[src/rtl/sample_packetizer_if.sv]
// Stream bundle for sample_packetizer: wide sample input stream and byte output stream.
// master = packetizer side, slave = surrounding source/sink side.
interface sample_packetizer_if #(
    parameter int SAMPLE_WIDTH = 16
);
    logic [SAMPLE_WIDTH-1:0] s_sample_tdata;
    logic                    s_sample_tvalid;
    logic                    s_sample_tready;
    logic [7:0]              m_byte_tdata;
    logic                    m_byte_tvalid;
    logic                    m_byte_tready;
    logic                    m_byte_tlast;
    logic                    m_byte_tuser;

    // Both streams: a beat transfers on the edge where tvalid && tready are high;
    // once tvalid is raised, tvalid/tdata/tlast stay stable until that transfer.
    modport master (
        input  s_sample_tdata, s_sample_tvalid, m_byte_tready,
        output s_sample_tready, m_byte_tdata, m_byte_tvalid, m_byte_tlast, m_byte_tuser
    );

    modport slave (
        output s_sample_tdata, s_sample_tvalid, m_byte_tready,
        input  s_sample_tready, m_byte_tdata, m_byte_tvalid, m_byte_tlast, m_byte_tuser
    );
endinterface

[src/rtl/sample_packetizer.sv]
// Frames fixed-width samples into byte packets (header, seq, LE sample bytes, optional XOR checksum).
// Optional checksum byte enabled by defining PACKETIZER_CHECKSUM_EN.
module sample_packetizer #(
    parameter int         SAMPLE_WIDTH       = 16,
    parameter int         SAMPLES_PER_PACKET = 8,
    parameter logic [7:0] HEADER_BYTE        = 8'hA5
) (
    input  logic                 clk,
    input  logic                 reset,
    sample_packetizer_if.master  bus,
    output logic [7:0]           seq_num,
    output logic [2:0]           o_dbg_state
);
    localparam int BPS  = SAMPLE_WIDTH / 8;
    localparam int BI_W = (BPS > 1) ? $clog2(BPS) : 1;
    localparam int SI_W = (SAMPLES_PER_PACKET > 1) ? $clog2(SAMPLES_PER_PACKET) : 1;
    localparam logic [BI_W-1:0] LAST_BYTE   = BI_W'(BPS - 1);
    localparam logic [SI_W-1:0] LAST_SAMPLE = SI_W'(SAMPLES_PER_PACKET - 1);

`ifdef PACKETIZER_CHECKSUM_EN
    typedef enum logic [2:0] {
        ST_IDLE     = 3'd0,
        ST_HEADER   = 3'd1,
        ST_SEQ      = 3'd2,
        ST_DATA     = 3'd3,
        ST_CHECKSUM = 3'd4
    } state_t;
`else
    typedef enum logic [2:0] {
        ST_IDLE     = 3'd0,
        ST_HEADER   = 3'd1,
        ST_SEQ      = 3'd2,
        ST_DATA     = 3'd3
    } state_t;
`endif

    state_t                  r_state;
    state_t                  w_next;
    logic [SAMPLE_WIDTH-1:0] r_hold;
    logic                    r_hold_valid;
    logic [BI_W-1:0]         r_byte_idx;
    logic [SI_W-1:0]         r_sample_idx;
    logic [7:0]              r_seq;
`ifdef PACKETIZER_CHECKSUM_EN
    logic [7:0]              r_checksum;
`endif

    logic [SAMPLE_WIDTH-1:0] w_shifted;
    logic [7:0]              w_tdata;
    logic                    w_tvalid;
    logic                    w_tlast;
    logic                    w_hs;
    logic                    w_last_data;
    logic                    w_sample_hs;

    assign w_shifted   = r_hold >> {r_byte_idx, 3'b000};
    assign w_last_data = (r_byte_idx == LAST_BYTE) && (r_sample_idx == LAST_SAMPLE);

    // Output decode uses registered state only, so tready never reaches tvalid.
    always_comb begin
        w_tdata  = 8'h00;
        w_tvalid = 1'b0;
        w_tlast  = 1'b0;
        case (r_state)
            ST_HEADER: begin
                w_tvalid = 1'b1;
                w_tdata  = HEADER_BYTE;
            end
            ST_SEQ: begin
                w_tvalid = 1'b1;
                w_tdata  = r_seq;
            end
            ST_DATA: begin
                w_tvalid = r_hold_valid;
                w_tdata  = w_shifted[7:0];
`ifndef PACKETIZER_CHECKSUM_EN
                w_tlast  = w_last_data;
`endif
            end
`ifdef PACKETIZER_CHECKSUM_EN
            ST_CHECKSUM: begin
                w_tvalid = 1'b1;
                w_tdata  = r_checksum;
                w_tlast  = 1'b1;
            end
`endif
            default: begin
                w_tvalid = 1'b0;
            end
        endcase
    end

    assign w_hs        = w_tvalid && bus.m_byte_tready;
    assign w_sample_hs = bus.s_sample_tvalid && !r_hold_valid;

    always_comb begin
        w_next = r_state;
        case (r_state)
            ST_IDLE:   if (r_hold_valid) w_next = ST_HEADER;
            ST_HEADER: if (w_hs) w_next = ST_SEQ;
            ST_SEQ:    if (w_hs) w_next = ST_DATA;
            ST_DATA: begin
                if (w_hs && w_last_data) begin
`ifdef PACKETIZER_CHECKSUM_EN
                    w_next = ST_CHECKSUM;
`else
                    w_next = ST_IDLE;
`endif
                end
            end
`ifdef PACKETIZER_CHECKSUM_EN
            ST_CHECKSUM: if (w_hs) w_next = ST_IDLE;
`endif
            default:   w_next = ST_IDLE;
        endcase
    end

    always_ff @(posedge clk) begin
        if (reset) begin
            r_state      <= ST_IDLE;
            r_hold       <= '0;
            r_hold_valid <= 1'b0;
            r_byte_idx   <= '0;
            r_sample_idx <= '0;
            r_seq        <= 8'h00;
`ifdef PACKETIZER_CHECKSUM_EN
            r_checksum   <= 8'h00;
`endif
        end else begin
            r_state <= w_next;
            if (w_sample_hs) begin
                r_hold       <= bus.s_sample_tdata;
                r_hold_valid <= 1'b1;
            end
            if (w_hs) begin
`ifdef PACKETIZER_CHECKSUM_EN
                r_checksum <= w_tlast ? 8'h00 : (r_checksum ^ w_tdata);
`endif
                if (r_state == ST_SEQ) begin
                    r_byte_idx   <= '0;
                    r_sample_idx <= '0;
                end
                if (r_state == ST_DATA) begin
                    if (r_byte_idx == LAST_BYTE) begin
                        r_byte_idx   <= '0;
                        r_hold_valid <= 1'b0;
                        r_sample_idx <= (r_sample_idx == LAST_SAMPLE) ? '0 : r_sample_idx + SI_W'(1);
                    end else begin
                        r_byte_idx <= r_byte_idx + BI_W'(1);
                    end
                end
                if (w_tlast) r_seq <= r_seq + 8'd1;
            end
        end
    end

    assign bus.s_sample_tready = !r_hold_valid;
    assign bus.m_byte_tdata    = w_tdata;
    assign bus.m_byte_tvalid   = w_tvalid;
    assign bus.m_byte_tlast    = w_tlast;
    assign bus.m_byte_tuser    = 1'b0;
    assign seq_num             = r_seq;
    assign o_dbg_state         = r_state;
endmodule
[src/flat_wrapper.sv]
// flat-port wrapper written by rule: the top's interface ports become plain ports
module sample_packetizer_flat 
#(
    parameter int         SAMPLE_WIDTH       = 16,
    parameter int         SAMPLES_PER_PACKET = 8,
    parameter logic [7:0] HEADER_BYTE        = 8'hA5
)
  (clk, reset, seq_num, o_dbg_state, bus_s_sample_tdata, bus_s_sample_tvalid, bus_m_byte_tready, bus_s_sample_tready, bus_m_byte_tdata, bus_m_byte_tvalid, bus_m_byte_tlast, bus_m_byte_tuser);
  sample_packetizer_if #(.SAMPLE_WIDTH(SAMPLE_WIDTH)) bus_i ();
  input  logic clk;
  input  logic reset;
  output logic [7:0] seq_num;
  output logic [2:0] o_dbg_state;
  input wire logic [$bits(bus_i.s_sample_tdata)-1:0] bus_s_sample_tdata;
  input wire logic [$bits(bus_i.s_sample_tvalid)-1:0] bus_s_sample_tvalid;
  input wire logic [$bits(bus_i.m_byte_tready)-1:0] bus_m_byte_tready;
  output wire logic [$bits(bus_i.s_sample_tready)-1:0] bus_s_sample_tready;
  output wire logic [$bits(bus_i.m_byte_tdata)-1:0] bus_m_byte_tdata;
  output wire logic [$bits(bus_i.m_byte_tvalid)-1:0] bus_m_byte_tvalid;
  output wire logic [$bits(bus_i.m_byte_tlast)-1:0] bus_m_byte_tlast;
  output wire logic [$bits(bus_i.m_byte_tuser)-1:0] bus_m_byte_tuser;
  assign bus_i.s_sample_tdata = bus_s_sample_tdata;
  assign bus_i.s_sample_tvalid = bus_s_sample_tvalid;
  assign bus_i.m_byte_tready = bus_m_byte_tready;
  assign bus_s_sample_tready = bus_i.s_sample_tready;
  assign bus_m_byte_tdata = bus_i.m_byte_tdata;
  assign bus_m_byte_tvalid = bus_i.m_byte_tvalid;
  assign bus_m_byte_tlast = bus_i.m_byte_tlast;
  assign bus_m_byte_tuser = bus_i.m_byte_tuser;
  sample_packetizer #(.SAMPLE_WIDTH(SAMPLE_WIDTH), .SAMPLES_PER_PACKET(SAMPLES_PER_PACKET), .HEADER_BYTE(HEADER_BYTE)) u_core (.clk(clk), .reset(reset), .bus(bus_i), .seq_num(seq_num), .o_dbg_state(o_dbg_state));
endmodule
[config.mk]
export PLATFORM = asap7
export DESIGN_NAME = sample_packetizer_flat
export DESIGN_NICKNAME = d
export VERILOG_FILES = /design/src/rtl/sample_packetizer_if.sv /design/src/rtl/sample_packetizer.sv /design/src/flat_wrapper.sv
export SDC_FILE = /design/constraint.sdc
export NUM_CORES = 1
export LEC_CHECK = 0
export BUFFER_PORTS_ARGS = -buffer_cell BUFx2_ASAP7_75t_R
export CAP_MARGIN = 0
export CORE_AREA = 2.5 2.5 9.9 10.1
export CORNER = TC
export DETAILED_ROUTE_END_ITERATION = 6
export DIE_AREA = 0 0 12.4 12.6
export HOLD_SLACK_MARGIN = 8.0
export PLACE_DENSITY_LB_ADDON = 0.05
export SLEW_MARGIN = 10
export SYNTH_ARGS = -nofsm -noshare
export SYNTH_HDL_FRONTEND = slang
export SYNTH_SLANG_ARGS = --single-unit
[constraint.sdc]
# times in ps, capacitances in fF
create_clock -name clk -period 440 [get_ports clk]
set_clock_uncertainty 15 [all_clocks]
set_input_delay 22 -clock clk [delete_from_list [all_inputs] [get_ports clk]]
set_output_delay 22 -clock clk [all_outputs]
set_load 10 [all_outputs]
==> results.json, run 1 <==
{
  "cts_buffers": 5,
  "ys.warnings.count": 1,
  "ir_worst_vdd_mv": 1.55,
  "ys_seq_area_share_pct": 38.7,
  "clock_path_buffers": 2,
  "die_h_um": 12.6,
  "fmax_ghz": 2.61,
  "synth_area_um2": 23.4,
  "grt_usage_pct": 4.32,
  "syn2layout_area_growth_pct": 32.0,
  "gr-total-overflow": 0,
  "grt_setup_unrepaired": "false",
  "drt-m2-wl_um": 194,
  "start_util_pct": 43.7,
  "ant_nets": 0,
  "critPathCaptureType": "primary output",
  "floorplan.die_area_um2": 156,
  "io_pins": 43,
  "hold_slack_ps": 12.0,
  "synth-main-ff-cell": "DFFHQNx1",
  "hold_end": "u_core.o_dbg_state[1]",
  "setup_viol": 0,
  "dr_wl_m3_um": 280,
  "post-route-period-util_pct": 87.1,
  "drc_errors": 0,
  "clock_sinks": 31,
  "multi_input_area_um2": 12.2,
  "cts-resized-gates": 0,
  "worst_pin_slew_ps": 155,
  "route.m4.wl_um": 51,
  "slew_headroom_pct": 51.7,
  "hold_depth": 4,
  "dr.first_iter.drc_count": 38,
  "postCtsHoldBufs": 41,
  "drive_gt1_share_pct": 51.9,
  "synth_cell_types": 22,
  "vias_per_cell": 5.88,
  "core_um2": 53.5,
  "hp-start": "bus_m_byte_tready",
  "diodes": 0,
  "critPathMaxFanout": 17,
  "crit-reg2reg-launch": "u_core.o_dbg_state[0]",
  "grt_max_degree": 33,
  "cts_setup_buffers": 0,
  "clk_pin_slew_worst_paths_ps": 33,
  "io_buffers": 40,
  "arrival_ps": 346,
  "start_kind": "flop",
  "grt_pass1_wl_um": 876,
  "vias": 1869,
  "finalNetCount": 283,
  "async_reset_ff_share_pct": 0,
  "period_minus_slack_ps": 383,
  "reg2regPathDepth": 5,
  "final_cell_area_um2": 30.9,
  "finalHoldViolCount": 0,
  "p_leak_nw": 27.5,
  "clock_latency_ps": 52,
  "crit_type": "flop to primary output",
  "syn_avg_cell_area_um2": 0.126,
  "register_area_um2": 9.04,
  "drt_pass1_iterations": 4,
  "grt_pass1_vias": 1839,
  "die_w_um": 12.4,
  "tns_ps": 0,
  "gp_congestion": 0.541,
  "hold_class": "input port to flop",
  "ys_ff_latch": 31,
  "status": "complete, no violations",
  "r2r_slack_ps": 104,
  "fillCellCount": 320,
  "r2r_end": "u_core.seq_num[7]",
  "cts-root-buf": "BUFx2",
  "cts_tree": "done",
  "wl_per_cell_um": 1.71,
  "dpl-instance-area_um2": 26.9,
  "finalWirelength_um": 544,
  "slew_violations": 0,
  "syn_inst": 186,
  "drv_cap": 0,
  "required_ps": 403,
  "hpwlAfterDp_um": 410,
  "power_per_cell_area_nw_per_um2": 6630,
  "rows": 27,
  "htree_levels": 2
}
[report_power, final]
group          internal, mW  leakage (nW)  total (mW)  switching [mW]
clock                0.0359          1.21      0.0681          0.0322
combinational        0.0199          19.3      0.0436          0.0237
sequential           0.0877          6.92      0.0929         0.00515
[area by class of cell]
class	count	share of cell area, %
multi-input combinational	120	39.7
sequential	31	29.3
timing repair buffer	83	19.7
tap	54	5.10
inverter	20	2.84
clock buffer	6	2.60
clock inverter	2	0.473
tie	2	0.284
[critical path, cell delays in order (launching register included)]
cell	delay (ps)
DFFHQNx1	108
INVx1	49
OA211x2	55
AO21x1	23
AND2x2	20
BUFx2	35
[flip-flops by register name, summed over array words and instances, names as in the netlist]
name / cells
u_core.r_sample_idx: 3
u_core.o_dbg_state: 2
u_core.r_hold: 16
u_core.r_hold_valid: 1
u_core.seq_num: 8
u_core.r_byte_idx: 1
[worst max-delay path by stage]
stage	startpoint	cells after the start	endpoint	slack, ps
5_1_grt	u_core.o_dbg_state[0]	5	bus_m_byte_tdata[6]	40
3_5_place_dp	u_core.o_dbg_state[0]	4	u_core.seq_num[5]	116
6_report	u_core.o_dbg_state[0]	5	bus_m_byte_tdata[6]	57
3_3_place_gp	u_core.o_dbg_state[0]	4	u_core.seq_num[0]	121
2_1_floorplan	u_core.r_hold_valid	5	u_core.seq_num[7]	148
4_1_cts	u_core.o_dbg_state[0]	5	bus_m_byte_tdata[6]	56
[cells by family after synthesis]
family | share of synthesized area [%]
XOR/XNOR | 2.06
buffers and inverters | 8.73
flip-flops | 38.7
AND/OR/NAND/NOR | 23.9
AO/OA/AOI/OAI | 26.5
other | 0.187
[cell usage after synthesis, drive strengths merged (2+ instances only)]
cell,count,area share [%]
AND2,12,4.5
AND3,5,1.9
AO21,11,4.1
AOI21,7,3.5
AOI211,2,1.5
BUF,14,5.0
DFFHQN,31,39
INV,20,3.7
NAND2,24,9.0
NOR2,3,1.1
OA21,4,1.7
OA211,24,12
OAI21,6,3.0
OR2,3,1.1
OR3,6,2.2
OR4,6,2.6
OR5,2,1.0
XNOR2,3,2.1
[per-layer routing]
metal | GRT usage (%) | share of wire (%) | vias up
M3 | 9.27 | 51 | 92
M6 | 0 | 0 | 0
M1 | - | - | 788
M7 | 0 | 0 | -
M5 | 1.09 | 3.1 | 0
M2 | 7.93 | 36 | 960
M4 | 2.61 | 9.4 | 29
[layout by cell type (no fill, tap or decap), types with 7 or more instances in the layout]
cell,n
OA211x2,24
DFFHQNx1,31
INVx1,20
BUFx2,86
NAND2x1,24
AOI21x1,7
AND2x2,12
AO21x1,11
[per-stage QoR]
step	cells	setup WS (ps)	total power, mW	utilization, %
6_report	318	56.8	0.205	57.6
5_1_grt	318	39.5	0.211	57.6
4_1_cts	318	56.2	0.205	57.6
3_5_place_dp	269	116	0.134	50.3
3_3_place_gp	269	121	0.134	50.3
2_1_floorplan	187	148	0.127	-
(Power assumes the default switching activity.)
==> inputs of run 2 (changes only) <==
==> constraint.sdc (replaced) <==
# times in ps, capacitances in fF
create_clock -name clk -period 400 [get_ports clk]
set_clock_uncertainty 15 [all_clocks]
set_input_delay 20 -clock clk [delete_from_list [all_inputs] [get_ports clk]]
set_output_delay 20 -clock clk [all_outputs]
set_load 10 [all_outputs]
==> run 2 against run 1 <==
Compared with the run above: cell count increased by 0.31%; critical path depth did not move; wire length up 0.92%; combinational power is 14% higher.
==> results.json, run 2 (same netlist as run 1, synthesis figures left out) <==
{
  "io_pins": 43,
  "fmax_ghz": 3.03,
  "fin_util_pct": 57.4,
  "floorplan.die_area_um2": 156,
  "slew_violations": 0,
  "io_buffers": 40,
  "finalWirelength_um": 549,
  "vias": 1888,
  "grt_pass1_vias": 1790,
  "clock_sinks": 31,
  "layout_common_cells": "86 x BUFx2, 31 x DFFHQNx1, 24 x NAND2x1, 24 x OA211x2, 20 x INVx1",
  "globalRoutem4Util_pct": 2.48,
  "final_common_cell": "BUFx2",
  "top_usage_layer": "M3",
  "use_m2_pct": 8.43,
  "status": "complete, no violations",
  "tns_ps": 0,
  "r2r_slack_ps": 90,
  "startpoint": "u_core.o_dbg_state[0]",
  "dpl-instance-area_um2": 27.0,
  "worst_slack_ps": 70.4,
  "post-route-period-util_pct": 82.4,
  "grt_usage_pct": 4.27,
  "dpl_worst_slack_ps": 102,
  "htree_levels": 2,
  "cts-root-buf": "BUFx2",
  "slew_headroom_pct": 47.3,
  "final_cell_area_um2": 30.7,
  "fillCellCount": 306,
  "rows": 27,
  "grt_pass1_wl_um": 861,
  "clock_path_buffers": 2,
  "ir_worst_vdd_mv": 1.98,
  "finalHoldViolCount": 0,
  "wl_per_cell_um": 1.72,
  "clock_latency_ps": 52,
  "cts-resized-gates": 0,
  "diodes": 0,
  "core_um2": 53.5,
  "required_ps": 365,
  "arrival_ps": 295,
  "start_util_pct": 43.7,
  "crit_type": "flop to primary output",
  "cts_buffers": 5,
  "syn2layout_area_growth_pct": 31.6,
  "ant_nets": 0,
  "largest_register_ffs": 16,
  "clk_pin_slew_worst_paths_ps": 34,
  "crit-reg2reg-launch": "u_core.o_dbg_state[1]",
  "use_m3_pct": 8.51,
  "hp-start": "bus_m_byte_tready",
  "critPathCaptureType": "primary output",
  "reg2regPathDepth": 5,
  "grt_max_degree": 33,
  "critPathMaxFanout": 8,
  "hold_depth": 4,
  "gr-total-overflow": 0,
  "cts_tree": "done",
  "p_leak_nw": 27.3,
  "r2r_end": "u_core.seq_num[7]",
  "start_kind": "flop",
  "drt_pass1_iterations": 4,
  "regMostFlops": "u_core.r_hold",
  "drc_errors": 0,
  "worst_pin_slew_ps": 169,
  "vias_per_cell": 5.92,
  "die_w_um": 12.4,
  "drv_cap": 0,
  "finalNetCount": 284,
  "hold_slack_ps": 13.5,
  "grt_setup_unrepaired": "false",
  "period_minus_slack_ps": 330,
  "power_per_cell_area_nw_per_um2": 6900,
  "die_h_um": 12.6,
  "setup_viol": 0,
  "gp_congestion": 0.527,
  "hold_end": "u_core.o_dbg_state[1]",
  "dr.first_iter.drc_count": 38,
  "hpwlAfterDp_um": 413,
  "drive_gt1_share_pct": 52.1,
  "hold_class": "input port to flop"
}
## run 2: changes by cell type in the layout (fill, tap and decap cells not counted)
cell | previous run | this run
BUFx4f | 0 | 1
BUFx3 | 2 | 3
BUFx10 | 0 | 1
BUFx24 | 1 | 0
INVx3 | 2 | 1
## run 2: routing by layer
metal,vias up,wire length (µm)
M1,790,-
M2,979,206
M3,89,268
M4,30,47
M5,0,27
M6,0,0
M7,-,0
## run 2: critical path, stage by stage, from the launching register on
cell,delay (ps)
DFFHQNx1,78
INVx1,36
OA211x2,50
AO21x1,23
AND2x2,19
BUFx2,35
## run 2: layout make-up
class | instances | area (µm²) | share of cell area (%)
multi-input cells | 120 | 12.2 | 39.8
flip-flops and latches | 31 | 9.04 | 29.4
repair buffers | 84 | 6.17 | 20.1
well taps | 54 | 1.57 | 5.12
inverters | 20 | 0.875 | 2.84
clock buffers | 7 | 0.685 | 2.23
tie cells | 2 | 0.0875 | 0.284
clock inverters | 1 | 0.0729 | 0.237
## run 2: how the worst max path moves through the flow
| stage | endpoint | slack (ps) | cells past startpoint |
|---|---|---|---|
| after global routing | bus_m_byte_tdata[1] | 57 | 5 |
| after floorplan | u_core.seq_num[7] | 108 | 5 |
| final | bus_m_byte_tdata[6] | 70 | 5 |
| after global placement | u_core.seq_num[0] | 108 | 4 |
| after detailed placement | u_core.seq_num[5] | 102 | 4 |
| after CTS | bus_m_byte_tdata[6] | 69 | 5 |
## run 2: timing repair
action,CTS,global route
hold buffers,41,0
setup buffers,0,0
hold endpoints to repair,23,0
## run 2: stage by stage
| stage | power, mW | cells |
|---|---|---|
| 3_5_place_dp | 0.149 | 270 |
| 6_report | 0.212 | 319 |
| 2_1_floorplan | 0.140 | 187 |
| 5_1_grt | 0.219 | 319 |
| 4_1_cts | 0.213 | 319 |
| 3_3_place_gp | 0.148 | 270 |
## run 2: power by group
part	switching [mW]	leakage (nW)	internal (mW)
Combinational	0.0274	19.5	0.0222
Clock	0.0327	0.861	0.0287
Sequential	0.00466	6.92	0.0966
==> inputs of run 3 (changes only) <==
==> constraint.sdc (replaced) <==
# times in ps, capacitances in fF
create_clock -name clk -period 337 [get_ports clk]
set_clock_uncertainty 15 [all_clocks]
set_input_delay 16.85 -clock clk [delete_from_list [all_inputs] [get_ports clk]]
set_output_delay 16.85 -clock clk [all_outputs]
set_load 10 [all_outputs]
==> run 3 against run 2 <==
Compared with the run above: setup slack got worse by 50 ps; total power grew 19%; design area grew 0.81%; largest power group unchanged.
==> results.json, run 3 (same netlist as run 1, synthesis figures left out) <==
{
  "tns_ps": 0,
  "crit_type": "flop to primary output",
  "finalHoldViolCount": 0,
  "dr.first_iter.drc_count": 42,
  "grt_usage_pct": 4.37,
  "drc_errors": 0,
  "start_kind": "flop",
  "clock_latency_ps": 51,
  "largest_register_ffs": 16,
  "required_ps": 305,
  "hold_end": "u_core.r_hold[8]",
  "hp-start": "bus_s_sample_tdata[8]",
  "setup_viol": 0,
  "r2r_end": "u_core.seq_num[5]",
  "vias": 1944,
  "dpl_worst_slack_ps": 41.7,
  "cts_tree": "done",
  "drt-m2-wl_um": 197,
  "critPathMaxFanout": 8,
  "rows": 27,
  "gr-total-overflow": 0,
  "die_w_um": 12.4,
  "htree_levels": 2,
  "finalNetCount": 287,
  "post-route-period-util_pct": 94.1,
  "io_pins": 43,
  "drive_gt1_share_pct": 53.0,
  "diodes": 0,
  "start_util_pct": 43.7,
  "regMostFlops": "u_core.r_hold",
  "syn2layout_area_growth_pct": 32.6,
  "hold_class": "input port to flop",
  "grt_max_degree": 33,
  "fmax_ghz": 3.15,
  "drt_pass1_iterations": 4,
  "power_per_cell_area_nw_per_um2": 8180,
  "floorplan.die_area_um2": 156,
  "cts_setup_buffers": 0,
  "slew_violations": 0,
  "vias_per_cell": 6.04,
  "ir_worst_vdd_mv": 2.27,
  "final_cell_area_um2": 31.0,
  "status": "complete, no violations",
  "final_common_cell": "BUFx2",
  "grt_setup_unrepaired": "false",
  "io_buffers": 40,
  "ant_nets": 0,
  "hold_depth": 4,
  "core_um2": 53.5,
  "cts_buffers": 5,
  "clock_sinks": 31,
  "hpwlAfterDp_um": 414,
  "crit-reg2reg-launch": "u_core.r_sample_idx[0]",
  "layout_common_cells": "88 x BUFx2, 30 x DFFHQNx1, 24 x NAND2x1, 24 x OA211x2, 20 x INVx1",
  "r2r_slack_ps": 39,
  "finalWirelength_um": 558,
  "critPathCaptureType": "primary output",
  "clock_path_buffers": 2,
  "gp_congestion": 0.549,
  "dpl-instance-area_um2": 27.1,
  "p_leak_nw": 27.6,
  "die_h_um": 12.6,
  "grt_pass1_vias": 1786,
  "grt_pass1_wl_um": 885,
  "reg2regPathDepth": 4,
  "drv_cap": 0,
  "worst_slack_ps": 20.0,
  "period_minus_slack_ps": 317,
  "clk_pin_slew_worst_paths_ps": 32,
  "cts-root-buf": "BUFx2",
  "wl_per_cell_um": 1.73,
  "slew_headroom_pct": 49.5,
  "arrival_ps": 285,
  "dr_wl_m3_um": 282,
  "worst_pin_slew_ps": 162,
  "route.m4.wl_um": 52
}
-- run 3: cell types whose count changed in the layout (fill, tap and decap cells not counted), sizes merged --
cell and change:
BUF +3
-- run 3: critical path: stages (launching register included) --
cell	delay (ps)
DFFHQNx2	74
INVx1	32
OA211x2	48
AO21x1	23
AND2x2	19
BUFx2	35
-- run 3: through the flow --
| stage | util [%] | std cells | power (mW) | hold slack (ps) |
|---|---|---|---|---|
| 6_report | 57.9 | 322 | 0.253 | 12.1 |
| 5_1_grt | 57.9 | 322 | 0.261 | 8.08 |
| 4_1_cts | 57.7 | 321 | 0.254 | 10.0 |
| 3_5_place_dp | 50.6 | 271 | 0.177 | 26.5 |
| 3_3_place_gp | 50.6 | 271 | 0.176 | 25.5 |
| 2_1_floorplan | - | 187 | 0.166 | -3.44 |
-- run 3: how the worst max path moves through the flow --
| stage | startpoint | endpoint | slack (ps) |
|---|---|---|---|
| after floorplan | u_core.r_hold_valid | u_core.seq_num[7] | 45 |
| after global placement | u_core.r_sample_idx[0] | u_core.seq_num[0] | 46 |
| after detailed placement | u_core.r_sample_idx[0] | u_core.seq_num[5] | 42 |
| after CTS | u_core.o_dbg_state[0] | bus_m_byte_tdata[1] | 9 |
| after global routing | u_core.r_byte_idx | bus_m_byte_tdata[7] | 5 |
| final | u_core.o_dbg_state[0] | bus_m_byte_tdata[1] | 20 |
-- run 3: final cells by class --
cell class                 count  area [µm²]
fill                         325        22.5
multi-input combinational    120        12.2
sequential                    31        9.05
timing repair buffer          87        6.40
tap                           54        1.57
inverter                      20       0.875
clock buffer                   7       0.685
tie                            2      0.0875
clock inverter                 1      0.0729
-- run 3: routing by layer --
| metal | part of all wire, % | vias up | global-route usage (%) |
|---|---|---|---|
| M7 | 0 | - | 0 |
| M6 | 0 | 0 | 0 |
| M5 | 4.5 | 0 | 1.22 |
| M4 | 9.3 | 33 | 2.53 |
| M3 | 51 | 101 | 9.08 |
| M2 | 35 | 1014 | 8.37 |
| M1 | - | 796 | - |
-- run 3: timing repair --
action	in CTS	in global routing
gates resized for setup	0	1
endpoints found under the setup margin	0	4
hold endpoints to repair	24	1
hold buffers	42	1
-- run 3: report_power, final --
group          switching, mW  leakage, nW  total, mW  internal, mW
combinational         0.0334         19.7     0.0606        0.0271
sequential           0.00484         6.98      0.120         0.115
clock                 0.0392        0.861     0.0733        0.0341
